### src/rtl/pc_seq_pkg.sv
// Shared constants and types for the PC sequencer front-end controller.
package pc_seq_pkg;

    // FSM encoding; the value 2'd3 is unused and recovers to ST_RUN.
    typedef enum logic [1:0] {
        ST_RUN    = 2'd0,
        ST_WAIT   = 2'd1,
        ST_REPLAY = 2'd2
    } pc_state_e;

    // Byte distance between sequential instructions.
    localparam int unsigned PC_INC = 4;

    // Default fetch address out of reset.
    localparam logic [31:0] RESET_PC_DEF = 32'h0000_0000;

    // Register $zero: never a real load destination, so it never stalls.
    localparam logic [4:0] REG_ZERO = 5'd0;

endpackage

### src/rtl/pc_seq_hazard.sv
// Load-use hazard detector: flags when the instruction in ID reads the
// register that the load currently in EX is about to write.
// Purely combinational so the forwarding unit can reuse it.
module pc_seq_hazard
    import pc_seq_pkg::*;
(
    input  logic [4:0] if_id_rs_i,
    input  logic [4:0] if_id_rt_i,
    input  logic [4:0] id_ex_rt_i,
    input  logic       id_ex_memread_i,
    output logic       lu_stall_o
);

    // Compare the load destination against both source fields of ID.
    always_comb begin
        lu_stall_o = id_ex_memread_i
                     && (id_ex_rt_i != REG_ZERO)
                     && ((id_ex_rt_i == if_id_rs_i) || (id_ex_rt_i == if_id_rt_i));
    end

endmodule

### src/rtl/pc_sequencer.sv
// PC sequencer: chooses each cycle whether the PC advances, holds or is
// redirected, and drives the IF/ID hold/flush and ID/EX bubble controls.
// Redirects seen during a memory wait are held and replayed afterwards.
// Optional build macro PC_SEQ_PERF_EN adds saturating stall/flush counters.
module pc_sequencer
    import pc_seq_pkg::*;
#(
    parameter int                 ADDR_W   = 32,
    parameter logic [ADDR_W-1:0]  RESET_PC = ADDR_W'(RESET_PC_DEF)
)(
    input  logic              clk_i,
    input  logic              rst_i,
    input  logic [ADDR_W-1:0] pc_i,
    input  logic [4:0]        if_id_rs_i,
    input  logic [4:0]        if_id_rt_i,
    input  logic [4:0]        id_ex_rt_i,
    input  logic              id_ex_memread_i,
    input  logic              jump_i,
    input  logic [ADDR_W-1:0] jump_target_i,
    input  logic              branch_taken_i,
    input  logic [ADDR_W-1:0] branch_target_i,
    input  logic              imem_ready_i,
    input  logic              dmem_ready_i,
    output logic [ADDR_W-1:0] pc_next_o,
    output logic              pc_write_o,
    output logic              if_id_write_o,
    output logic              if_id_flush_o,
    output logic              id_ex_bubble_o,
    output logic [1:0]        state_o
`ifdef PC_SEQ_PERF_EN
    ,
    output logic [31:0]       stall_cnt_o,
    output logic [31:0]       flush_cnt_o
`endif
);

    pc_state_e         state_q, state_d;
    logic              pend_valid_q, pend_valid_d;
    logic [ADDR_W-1:0] pend_target_q, pend_target_d;

    logic              lu_stall;
    logic              mem_wait;
    logic              do_run;
    logic [ADDR_W-1:0] pc_seq;
    logic [ADDR_W-1:0] pc_next_c;
    logic              pc_write_c, if_id_write_c, if_id_flush_c, id_ex_bubble_c;

    pc_seq_hazard u_hazard (
        .if_id_rs_i      (if_id_rs_i),
        .if_id_rt_i      (if_id_rt_i),
        .id_ex_rt_i      (id_ex_rt_i),
        .id_ex_memread_i (id_ex_memread_i),
        .lu_stall_o      (lu_stall)
    );

    assign mem_wait = !imem_ready_i || !dmem_ready_i;
    assign pc_seq   = pc_i + ADDR_W'(PC_INC);

    // Next-state and control decode; RUN priority is wait > branch > jump > load-use.
    always_comb begin
        state_d        = state_q;
        pend_valid_d   = pend_valid_q;
        pend_target_d  = pend_target_q;
        pc_next_c      = pc_seq;
        pc_write_c     = 1'b0;
        if_id_write_c  = 1'b0;
        if_id_flush_c  = 1'b0;
        id_ex_bubble_c = 1'b0;
        do_run         = 1'b0;

        case (state_q)
            ST_WAIT: begin
                if (!mem_wait && !pend_valid_q) begin
                    // Nothing held: leave WAIT and decide as RUN this cycle.
                    do_run = 1'b1;
                end else begin
                    if (branch_taken_i) begin
                        pend_target_d  = branch_target_i;
                        pend_valid_d   = 1'b1;
                        if_id_flush_c  = 1'b1;
                        id_ex_bubble_c = 1'b1;
                    end else if (jump_i && !pend_valid_q) begin
                        pend_target_d  = jump_target_i;
                        pend_valid_d   = 1'b1;
                        if_id_flush_c  = 1'b1;
                    end
                    if (!mem_wait) begin
                        state_d = ST_REPLAY;
                    end
                end
            end
            ST_REPLAY: begin
                pc_next_c = pend_target_q;
                if (!mem_wait) begin
                    pc_write_c    = 1'b1;
                    if_id_flush_c = 1'b1;
                    pend_valid_d  = 1'b0;
                    state_d       = ST_RUN;
                end
            end
            default: begin
                // ST_RUN, and recovery from the unused encoding.
                do_run = 1'b1;
            end
        endcase

        if (do_run) begin
            state_d = ST_RUN;
            if (mem_wait) begin
                state_d = ST_WAIT;
                if (branch_taken_i) begin
                    pend_target_d  = branch_target_i;
                    pend_valid_d   = 1'b1;
                    if_id_flush_c  = 1'b1;
                    id_ex_bubble_c = 1'b1;
                end else if (jump_i) begin
                    pend_target_d  = jump_target_i;
                    pend_valid_d   = 1'b1;
                    if_id_flush_c  = 1'b1;
                end
            end else if (branch_taken_i) begin
                pc_next_c      = branch_target_i;
                pc_write_c     = 1'b1;
                if_id_flush_c  = 1'b1;
                id_ex_bubble_c = 1'b1;
            end else if (jump_i) begin
                pc_next_c      = jump_target_i;
                pc_write_c     = 1'b1;
                if_id_flush_c  = 1'b1;
            end else if (lu_stall) begin
                id_ex_bubble_c = 1'b1;
            end else begin
                pc_write_c     = 1'b1;
                if_id_write_c  = 1'b1;
            end
        end
    end

    // State and held-redirect registers; reset discards any pending redirect.
    always_ff @(posedge clk_i or negedge rst_i) begin
        if (!rst_i) begin
            state_q       <= ST_RUN;
            pend_valid_q  <= 1'b0;
            pend_target_q <= '0;
        end else begin
            state_q       <= state_d;
            pend_valid_q  <= pend_valid_d;
            pend_target_q <= pend_target_d;
        end
    end

    // While reset is asserted the pipeline is frozen and flushed.
    always_comb begin
        pc_next_o      = rst_i ? pc_next_c      : RESET_PC;
        pc_write_o     = rst_i ? pc_write_c     : 1'b0;
        if_id_write_o  = rst_i ? if_id_write_c  : 1'b0;
        if_id_flush_o  = rst_i ? if_id_flush_c  : 1'b1;
        id_ex_bubble_o = rst_i ? id_ex_bubble_c : 1'b1;
        state_o        = state_q;
    end

`ifdef PC_SEQ_PERF_EN
    logic [31:0] stall_cnt_q, flush_cnt_q;

    // Saturating counters of PC-hold cycles and IF/ID flush cycles.
    always_ff @(posedge clk_i or negedge rst_i) begin
        if (!rst_i) begin
            stall_cnt_q <= '0;
            flush_cnt_q <= '0;
        end else begin
            if (!pc_write_o && (stall_cnt_q != 32'hFFFF_FFFF)) begin
                stall_cnt_q <= stall_cnt_q + 32'd1;
            end
            if (if_id_flush_o && (flush_cnt_q != 32'hFFFF_FFFF)) begin
                flush_cnt_q <= flush_cnt_q + 32'd1;
            end
        end
    end

    assign stall_cnt_o = stall_cnt_q;
    assign flush_cnt_o = flush_cnt_q;
`endif

endmodule

### config.mk
export PLATFORM = asap7
export DESIGN_NAME = pc_sequencer
export DESIGN_NICKNAME = d
export VERILOG_FILES = /design/src/rtl/pc_seq_pkg.sv /design/src/rtl/pc_seq_hazard.sv /design/src/rtl/pc_sequencer.sv
export SDC_FILE = /design/constraint.sdc
export NUM_CORES = 1
export LEC_CHECK = 0
export BUFFER_PORTS_ARGS = -buffer_cell BUFx2_ASAP7_75t_R
export CAP_MARGIN = 5
export CORE_MARGIN = 0.75
export CORE_UTILIZATION = 49
export CORNER = WC
export CTS_BUF_LIST = BUFx16f_ASAP7_75t_R
export DETAILED_ROUTE_END_ITERATION = 12
export MAX_ROUTING_LAYER = M5
export PLACE_DENSITY = 0.82
export REMOVE_ABC_BUFFERS = 1
export SYNTH_ARGS = -nofsm -noshare
export SYNTH_HDL_FRONTEND = slang
export SYNTH_SLANG_ARGS = --single-unit
### constraint.sdc
# times in ps, capacitances in fF
create_clock -name clk_i -period 441 [get_ports clk_i]
set_input_delay 0 -clock clk_i [delete_from_list [all_inputs] [get_ports clk_i]]
set_output_delay 0 -clock clk_i [all_outputs]
set_load 2 [all_outputs]
## Yosys cells after proc, flatten, opt, wreduce, memory -nomap -nowiden

Cells that the tools add are included.
Widths: inputs -> output; s select.

- Word-level logic and storage cells: 87
- Input bits: 118
- Bits in registers: 35

- Multiplexer cells: 63
- Add/sub/neg operators: 1
- Equality and inequality tests: 7
- Reduce and logical (&&, ||, !) cells: 13

Operators with widths:

| operator | count |
|---|---|
| $mux 32 | 14 |
| $mux 1 | 41 |
| $add 32x3->32 const B | 1 |
| $eq 5x5->1 | 2 |
| $ne 3x3->1 const B | 3 |
| $mux 2 | 4 |
| $pmux 1 s2 | 3 |
| $reduce_bool 5->1 | 1 |
| $logic_and 1x1->1 | 4 |
| $logic_not 1->1 | 4 |
| $pmux 2 s2 | 1 |
| $reduce_and 4->1 | 1 |
| $reduce_bool 3->1 | 1 |
| $eq 2x1->1 const B | 1 |
| $eq 2x2->1 const B | 1 |
| $logic_or 1x1->1 | 2 |

## Longest topological paths before layout

Gate-level depths: netlist of run 1.

- Word-level depth: 12
- Gate-level depth with buffers: 8
- Depth with buffers taken out: 5

## Modules after synthesis

From an unflattened synthesis of run 1, not the netlist that was laid out.

- Cell total of the unflattened synthesis: 491
- Area, all modules: 60.682 um^2

By module, submodules not included:

| module | seq. area each (um^2) | cells each | times used | area each (um^2) |
|---|---|---|---|---|
| pc_sequencer | 13.268 | 476 | 1 | 58.437 |
| pc_seq_hazard | 0.000 | 15 | 1 | 2.245 |

## Worst setup path before layout of run 1

OpenSTA, ideal clock, no wires.

- Kind: register to output
- Start: register state_q[1] (netlist: state_o[1])
- End: output port pc_next_o[26]
- Data arrival time: 408.9 ps
- Cell stages (with the launch flop): 8
- Path slack: 32.1 ps
- Cells stage by stage: DFFASRHQNx1 -> INVx2 -> AO21x1 -> OR2x2 -> BUFx4f -> AO22x1 -> OA211x2 -> BUFx3

- Cells in the longest elaborated chain, start to end: 7

Ends and longest elaborated chain:

| element | line | source |
|---|---|---|
| start: declaration | pc_sequencer.sv:37 | `pc_state_e state_q, state_d;` |
| start signal: assignment | pc_sequencer.sv:146 | `state_q <= state_d;` |
| $eq 2x2->1 | pc_sequencer.sv:71 | `case (state_q)` |
| $mux 32 | pc_sequencer.sv:71 |  |
| $mux 32 | pc_sequencer.sv:126 | `end else if (jump_i) begin` |
| $mux 32 | pc_sequencer.sv:121 | `end else if (branch_taken_i) begin` |
| $mux 32 | pc_sequencer.sv:109 | `if (mem_wait) begin` |
| $mux 32 (*) | pc_sequencer.sv:107 | `if (do_run) begin` |
| $mux 32 (*) | pc_sequencer.sv:154 | `pc_next_o = rst_i ? pc_next_c : RESET_PC;` |
| end: declaration | pc_sequencer.sv:24 | `output logic [ADDR_W-1:0] pc_next_o,` |

Mark *: on every way between the ends. The rest lies on a longest branch, timed or not.

## Final worst setup path of run 1

- Start: register state_q[0] (netlist: state_o[0])
- End: output port pc_next_o[25]

The elaborated chain is that of the path after synthesis.

==> results of run 1 <==
==> worst max-delay path, cell delays in order (launching register included) <==
cell and delay, ps:
DFFASRHQNx1 115, INVx2 34, AO31x2 48, NOR2x2 32, BUFx6f 39, AO22x1 44
OA211x2 56, BUFx6f 29
==> state kept, by name (all words and copies together) (netlist names) <==
name           cells
pend_valid_q       1
pend_target_q     32
state_o            2
==> metrics by stage <==
stage	TNS, ps	power [mW]	instance area [um^2]
finish	-185.7	0.3455	78.00
global route	-387.8	0.3537	78.00
CTS	-26.14	0.3357	76.79
detailed placement	-8.752	0.2350	72.73
global placement	0	0.2322	72.73
floorplan	-8778	0.1843	56.91
==> how the worst max path moves through the flow <==
stage                       endpoint  depth (start not counted)
floorplan           pend_target_q[0]                          5
global placement    pend_target_q[0]                          5
detailed placement  pend_target_q[1]                          5
CTS                    pc_next_o[25]                          7
global route           pc_next_o[25]                          7
finish                 pc_next_o[25]                          7
==> report_power, final <==
group | total [mW] | leakage, nW | internal [mW] | switching, mW
clock network | 0.0943 | 37.1 | 0.0622 | 0.0320
registers | 0.0934 | 80.7 | 0.0871 | 0.00621
logic | 0.158 | 708 | 0.0780 | 0.0791
total | 0.345 | 825 | 0.227 | 0.117
==> cells in the final DEF, fill, tap and decap left out, types with 18 or more instances in the layout <==
cell	n
AO21x1	47
DFFASRHQNx1	35
AND3x1	28
TIEHIx1	35
BUFx2	163
INVx1	43
AO22x1	65
AND2x2	20
BUFx6f	18
AO32x1	42
OR3x1	22
==> metal layers <==
metal	vias up	GRT usage
M5	0	0.05809
M3	695	0.2806
M7	-	-
M1	2161	-
M4	153	0.02951
M2	3195	0.2776
M6	0	-
==> what timing repair did <==
action,4_1_cts,5_1_grt
hold buffers,3,0
pin swaps,27,3
setup buffers,9,3
endpoints found under the setup margin,47,64
gates resized for setup,35,21
cloned,2,3
hold endpoints to repair,21,0
==> cells by family after synthesis <==
| logic type | after synthesis | share of synthesized area |
|---|---|---|
| AND/OR/NAND/NOR | 126 | 0.2034 |
| XOR/XNOR | 34 | 0.09318 |
| AO/OA/AOI/OAI | 192 | 0.3648 |
| buffers and inverters | 110 | 0.1194 |
| flip-flops | 35 | 0.2185 |
| other | 1 | 0.0007205 |
==> cell type report <==
| type | instances | area [um^2] |
|---|---|---|
| clock buffers | 5 | 1.604 |
| clock inverters | 3 | 0.1604 |
| fillers | 622 | 45.14 |
| inverters | 44 | 1.954 |
| multi-input cells | 355 | 40.87 |
| flip-flops and latches | 35 | 13.27 |
| well taps | 82 | 2.391 |
| tie cells | 35 | 1.531 |
| repair buffers | 197 | 16.23 |
==> metrics.cfg, run 1 <==
[synthesis]
synth_largest_area_cell = DFFASRHQNx1
ys_ff_latch = 35
yosys_warnings = 1
synth_top_area_share = 0.2185
yosysMostFrequentCell = AO22x1
syn_area_um2 = 60.71
async_flop_share = 1.000
avgSynthCellArea_um2 = 0.1219
synth-seq-area-share = 0.2185
synth_cells = 498
synth_ff_type = DFFASRHQNx1
ys_top_cells_by_count = 65 x AO22x1, 51 x BUFx2, 48 x AO21x1, 42 x AO32x1, 42 x INVx1
synthDistinctLibCells = 37
synthTopCellsByArea = DFFASRHQNx1 22%, AO22x1 14%, AO32x1 8.1%

[detailed_routing]
wl_m4_um = 259
post_drt_via_cell_ratio = 8.206
drc_errors = 0
wl_m2_um = 554
routed.top_layer = M5
firstDrtPassIters = 4
routed_wl_um = 1872
antenna_left = 0
wl_per_cell_um = 2.476
dr_wl_m3_um = 931
drtIter0Drc = 170
vias = 6204

[place]
place.gp.congestion = 0.7067
port_buffers = 155
place_hpwl_um = 1339
post-place-ws_ps = -3.223
placedCellCount = 729

[worst_setup_path]
path_max_fanout = 11
rrSetupSlack_ps = 8
worst_ep_required_time_ps = 441
critPathLaunch = state_o[0]
path_class = reg2out
ff2ff_path_depth = 6
worstSetupEndpointType = output port
rr_endpoint = pend_target_q[21]
r2r_start = state_o[0]
worstSetupStartpointType = flop
cp_data_arrival_time_ps = 458

[sta]
timing.final.ws_setup_ps = -16.71
period_needed_ps = 457.7
max_slew_margin = 0.3761
clock_skew_ps = 2.549
worstMarginPinSlew_ps = 199.7
rsz0062_at_grt = yes
hold_violations = 0
whs_ps = 3.808
slew_viol_final = 0
setup_viol = 24
fmax_mhz = 2185
period_share = 1.038

[layout]
fin_nets = 791
syn2layout_area_growth_pct = 28.48
drive_gt1_frac = 0.4332
insertedDiodeCount = 0
utilization = 0.6334
fin_cells = 756

[floorplan]
chipHeight_um = 12.63
die_w_um = 12.63
row_count = 41
initial_core_util = 0.4930
coreArea_um2 = 123.1
ios = 156
die_area_um2 = 159.5

[global_route]
grt_max_degree = 43
grt_overflow = 0
grt_pass1_vias = 5833
grt_pass1_wl_um = 2774
grt_usage = 0.1730

[worst_hold_path]
min_path_type = in2async

[clock_network]
root_buffer = BUFx16f
clk_pin_slew_worst_paths_ps = 15
cts_tree = built
cts_buffers = 5
cts_max_level = 2
cts.path.max_buffers = 2
cts.sinks = 35
clkLatencyLatePin_ps = 55

[power]
ir_drop_uv = 3265
p_leak_nw = 825.5
power-per-cell-area_nw_per_um2 = 4429

[run_status]
status = finished with violations
violations = negative setup slack

[job]
drv_cap = 0

Power figures use the tool's default switching activity.
==> inputs of run 2 (changes only) <==
Clock period 441 ps to 450 ps, I/O delays scaled along.
==> metrics.cfg, run 2 (synthesis gave the netlist of run 1 again) <==
[run_status]
status = finished with violations
violations = negative setup slack

[global_route]
grt_max_degree = 43  ; unchanged
grt_overflow = 0  ; unchanged
grt_pass1_wl_um = 2765  ; -0.32%
grt_pass1_vias = 5704  ; -2.2%
grt_usage = 0.1739  ; +0.0009268

[worst_setup_path]
path_class = reg2out
worst_ep_required_time_ps = 450  ; +9 ps
rr_endpoint = pend_target_q[24]
slowest_delay_ps = 108  ; -8 ps
path_cells = BUFx3 -> INVx3 -> AO31x2 -> NOR2x2 -> BUFx6f -> AO22x1 -> OA211x2 -> BUFx6f
critPathLaunch = state_o[0]
critPathSlowestCell = DFFASRHQNx1
r2r_start = state_o[1]
rrSetupSlack_ps = -4  ; -12 ps
path_max_fanout = 6  ; -5
crit_top_cell = BUFx6f
worstSetupStartpointType = flop
worstSetupEndpointType = output port
cp_data_arrival_time_ps = 485  ; +27 ps
ff2ff_path_depth = 6  ; unchanged

[place]
place.gp.congestion = 0.6910  ; -2.2%
place_hpwl_um = 1315  ; -1.8%
post-place-ws_ps = -3.903  ; -0.6791 ps
placedCellCount = 729  ; unchanged
placedInstanceArea_um2 = 72.65  ; -0.10%
port_buffers = 155  ; unchanged

[floorplan]
die_w_um = 12.63  ; unchanged
die_area_um2 = 159.5  ; unchanged
coreArea_um2 = 123.1  ; unchanged
chipHeight_um = 12.63  ; unchanged
initial_core_util = 0.4930  ; unchanged
row_count = 41  ; unchanged
ios = 156  ; unchanged

[clock_network]
cts.path.max_buffers = 2  ; unchanged
cts_max_level = 2  ; unchanged
cts_tree = built
clk_pin_slew_worst_paths_ps = 15  ; about the same
cts_buffers = 5  ; unchanged
clkLatencyLatePin_ps = 56  ; about the same
cts.sinks = 35  ; unchanged
root_buffer = BUFx16f

[detailed_routing]
post_drt_via_cell_ratio = 8.121  ; -1.0%
wl_per_cell_um = 2.483  ; +0.27%
drc_errors = 0  ; unchanged
drtIter0Drc = 173  ; +1.8%
antenna_left = 0  ; unchanged
routed_wl_um = 1892  ; +1.1%
firstDrtPassIters = 5  ; +1
vias = 6188  ; -0.26%

[sta]
slew_viol_final = 0  ; unchanged
period_needed_ps = 485.0
max_slew_margin = 0.3687  ; -0.007394
period_share = 1.078
hold_violations = 0  ; unchanged
setup_viol = 43  ; +79%
clock_skew_ps = 3.733  ; +1.185 ps
timing.final.ws_setup_ps = -35.04  ; -18.33 ps
fmax_mhz = 2062
worstMarginPinSlew_ps = 202.0  ; +2.366 ps
rsz0062_at_grt = yes
whs_ps = 5.011  ; +1.203 ps

[layout]
nFillCells = 603  ; -3.1%
insertedDiodeCount = 0  ; unchanged
final_cell_mix = 161 x BUFx2, 65 x AO22x1, 46 x AO21x1, 43 x INVx1, 42 x AO32x1
final_common_cell = BUFx2
fin_cells = 762  ; +0.79%
design_area_um2 = 79.17  ; +1.5%
syn2layout_area_growth_pct = 30.40
drive_gt1_frac = 0.4426  ; +0.009413
fin_nets = 797  ; +0.76%
top_register = pend_target_q
largest_reg_flops = 32  ; unchanged

[worst_hold_path]
min_path_type = in2reg
worstHoldStart = branch_target_i[18]
whs_path_depth = 3
holdPathEnd = pend_target_q[18]

[job]
drv_cap = 0  ; unchanged

[power]
finalPower_mw = 0.3423  ; -0.92%
power-per-cell-area_nw_per_um2 = 4323  ; -2.4%
ir_drop_uv = 2453  ; -25%
p_leak_nw = 856.7  ; +3.8%

## run 2: per-layer routing
| layer | up-vias | routed length [um] | track usage |
|---|---|---|---|
| M1 | 2173 | - | - |
| M2 | 3160 | 576 | 0.2850 |
| M3 | 711 | 924 | 0.2747 |
| M4 | 144 | 268 | 0.03075 |
| M5 | 0 | 123 | 0.06094 |
| M6 | 0 | 0 | - |
| M7 | - | 0 | - |
## run 2: metrics by stage
stage               TNS [ps]  utilization
floorplan              -8157            -
global placement           0       0.5900
detailed placement    -29.87       0.5900
CTS                   -414.7       0.6333
global route           -1001       0.6429
finish                -836.9       0.6429
## run 2: timing repair
| action | CTS | global route |
|---|---|---|
| gates cloned | 4 | 2 |
| pin swaps | 13 | 7 |
| setup buffers | 13 | 4 |
| setup endpoints to repair | 34 | 66 |
| hold buffers | 3 | 0 |
| gates resized for setup | 58 | 17 |
| hold endpoints to repair | 21 | 0 |
## run 2: worst max path at each step
stage / to / slack, ps / cells past startpoint
after floorplan: pend_target_q[0] / -160 / 5
after global placement: pc_next_o[4] / 7 / 7
after detailed placement: pc_next_o[29] / -4 / 7
after CTS: pc_next_o[26] / -20 / 8
after global routing: pc_next_o[24] / -36 / 8
final: pc_next_o[29] / -35 / 8
## run 2: final cells by class
class                           instances  area (um^2)  share of cell area
Multi-Input combinational cell        356        41.17              0.5201
Timing Repair Buffer                  202        17.07              0.2157
Sequential cell                        35        13.27              0.1676
Tap cell                               82        2.391             0.03020
Inverter                               44        1.968             0.02486
Clock buffer                            5        1.604             0.02026
Tie cell                               35        1.531             0.01934
Clock inverter                          3       0.1604            0.002026
## run 2: worst max-delay path: cells and delay by family, from the launching register on
kind	cells	cell delay [ps]
simple gates	1	42
flops	1	108
compound gates	3	146
buf+inv	4	131
## run 2: power by group
group | total [mW] | switching (mW) | internal [mW]
Combinational | 0.158 | 0.0786 | 0.0791
Sequential | 0.0916 | 0.00616 | 0.0853
Clock | 0.0922 | 0.0312 | 0.0610
==> inputs of run 3 (changes only) <==
Settings changed: GPL_TIMING_DRIVEN set to 0.
Clock period 450 ps to 452 ps, I/O delays scaled along.
==> metrics.cfg, run 3 (synthesis gave the netlist of run 1 again) <==
[global_route]
grt_pass1_vias = 5781  ; +1.3%
grt_max_degree = 69  ; +60%
grt_pass1_wl_um = 2857  ; +3.3%
grt_overflow = 0  ; unchanged
grt_usage = 0.1825  ; +0.008596

[sta]
rsz0062_at_grt = yes
max_slew_margin = 0.3310  ; -0.03765
worstMarginPinSlew_ps = 214.1  ; +12.05 ps
period_needed_ps = 461.7
hold_violations = 0  ; unchanged
fmax_mhz = 2166
slew_viol_final = 0  ; unchanged
setup_tns_ps = -167.0  ; +669.9 ps
clock_skew_ps = 2.119  ; -1.614 ps
setup_viol = 47  ; +9.3%
period_share = 1.021
timing.final.ws_setup_ps = -9.713  ; +25.32 ps

[worst_setup_path]
crit_top_cell = BUFx6f
rr_endpoint = pend_target_q[7]
critPathLaunch = state_o[0]
slowest_delay_ps = 103  ; -4 ps
rrSetupSlack_ps = -9  ; -4 ps
r2r_start = state_o[0]
crit_buf_inv = 4  ; unchanged
path_cells = BUFx6f -> INVx8 -> AO31x2 -> BUFx6f -> NOR2x2 -> AO22x1 -> OA211x2 -> BUFx6f
path_max_fanout = 7  ; +1
cp_data_arrival_time_ps = 462  ; -23 ps
path_depth = 8  ; unchanged
worstSetupStartpointType = flop
critPathSlowestCell = DFFASRHQNx1
critical_path.endpoint = pc_next_o[27]
worstSetupEndpointType = output port
ff2ff_path_depth = 7  ; +1
worst_ep_required_time_ps = 452  ; +2 ps
path_delay_family = compound AO/OA/AOI/OAI gates
path_class = reg2out

[layout]
regArea_um2 = 13.27  ; unchanged
syn2layout_area_growth_pct = 30.76
largest_reg_flops = 32  ; unchanged
insertedDiodeCount = 0  ; unchanged
nFillCells = 634  ; +5.1%
fin_cells = 755  ; -0.92%
final_cell_mix = 142 x BUFx2, 64 x AO22x1, 47 x AO21x1, 42 x INVx1, 42 x AO32x1
final_common_cell = BUFx2
fin_nets = 790  ; -0.88%
utilization = 0.6447  ; +0.001776
multi_input_area_um2 = 42.06  ; +2.2%
drive_gt1_frac = 0.4368  ; -0.005797
top_register = pend_target_q

[detailed_routing]
dr_wl_m3_um = 918  ; -0.65%
drc_errors = 0  ; unchanged
antenna_left = 0  ; unchanged
firstDrtPassIters = 4  ; -1
wl_m2_um = 604  ; +4.9%
wl_m4_um = 239  ; -11%
vias = 6087  ; -1.6%
routed_wl_um = 1908  ; +0.85%
wl_per_cell_um = 2.527  ; +1.8%
post_drt_via_cell_ratio = 8.062  ; -0.72%
drtIter0Drc = 167  ; -3.5%

[clock_network]
cts_max_level = 2  ; unchanged
cts_tree = built
cts.sinks = 35  ; unchanged
cts_buffers = 5  ; unchanged
clk_pin_slew_worst_paths_ps = 15  ; about the same
cts.path.max_buffers = 2  ; unchanged
root_buffer = BUFx16f
clkLatencyLatePin_ps = 55  ; about the same

[place]
placedCellCount = 707  ; -3.0%
port_buffers = 155  ; unchanged
place_hpwl_um = 1216  ; -7.5%
place.gp.congestion = 0.6374  ; -7.8%

[floorplan]
chipHeight_um = 12.63  ; unchanged
initial_core_util = 0.4930  ; unchanged
row_count = 41  ; unchanged
coreArea_um2 = 123.1  ; unchanged
die_w_um = 12.63  ; unchanged
ios = 156  ; unchanged
die_area_um2 = 159.5  ; unchanged

[power]
ir_drop_uv = 2724  ; +11%
power-per-cell-area_nw_per_um2 = 4323  ; about the same
p_leak_nw = 856.6  ; about the same

[worst_hold_path]
min_path_type = in2reg

[run_status]
violations = negative setup slack
status = finished with violations

[job]
drv_cap = 0  ; unchanged

run 3: stage by stage:
step / setup slack (ps) / power (mW) / hold WS [ps] / area (um^2)
after floorplan: -157.8 / 0.1798 / -28.25 / 56.91
after global placement: -299.4 / 0.2225 / 62.33 / 70.60
after detailed placement: -310.6 / 0.2261 / 9.489 / 71.43
after CTS: -1.307 / 0.3365 / 3.854 / 78.27
after global routing: -20.61 / 0.3527 / 3.285 / 79.39
final: -9.713 / 0.3432 / 5.083 / 79.39
run 3: layout make-up:
| cell class | instances | area share |
|---|---|---|
| well taps | 82 | 0.03012 |
| clock inverters | 3 | 0.002388 |
| flip-flops and latches | 35 | 0.1671 |
| clock buffers | 5 | 0.02020 |
| multi-input cells | 361 | 0.5298 |
| repair inverters | 1 | 0.0007346 |
| inverters | 44 | 0.02608 |
| repair buffers | 189 | 0.2042 |
| tie cells | 35 | 0.01928 |
run 3: power by group:
part,internal (mW),leakage [nW],switching [mW]
clock network,0.0611,37.8,0.0314
registers,0.0850,80.7,0.00533
logic,0.0800,738,0.0795
total,0.226,857,0.116
run 3: worst reg2reg max path, stage by stage (launching register included):
cell and delay (ps):
DFFASRHQNx1 103, BUFx6f 47, XNOR2x1 43, AND2x2 63, OR2x6 66, NAND2x2 32, BUFx6f 35, AO22x1 38
run 3: how the worst min path moves through the flow:
stage               cells past startpoint           startpoint                end
finish                                  3  branch_target_i[28]  pend_target_q[28]
global route                            3  branch_target_i[29]  pend_target_q[29]
CTS                                     3  branch_target_i[29]  pend_target_q[29]
detailed placement                      1                rst_i  pend_target_q[25]
global placement                        3         imem_ready_i         state_o[0]
floorplan                               0                rst_i   pend_target_q[0]
run 3: what timing repair did:
| action | CTS | global route |
|---|---|---|
| setup buffers | 27 | 0 |
| gates resized for setup | 39 | 35 |
| endpoints found under the setup margin | 71 | 62 |
| endpoints found under the hold margin | 13 | 0 |
| pin swaps | 14 | 19 |
| cloned | 10 | 0 |
| hold buffers | 3 | 0 |
run 3: routing by layer:
| metal | part of all wire | global-route usage | up-vias |
|---|---|---|---|
| M2 | 0.32 | 0.2931 | 3123 |
| M6 | 0 | - | 0 |
| M7 | 0 | - | - |
| M4 | 0.13 | 0.03075 | 158 |
| M3 | 0.48 | 0.2917 | 636 |
| M5 | 0.076 | 0.06743 | 0 |
| M1 | - | - | 2170 |
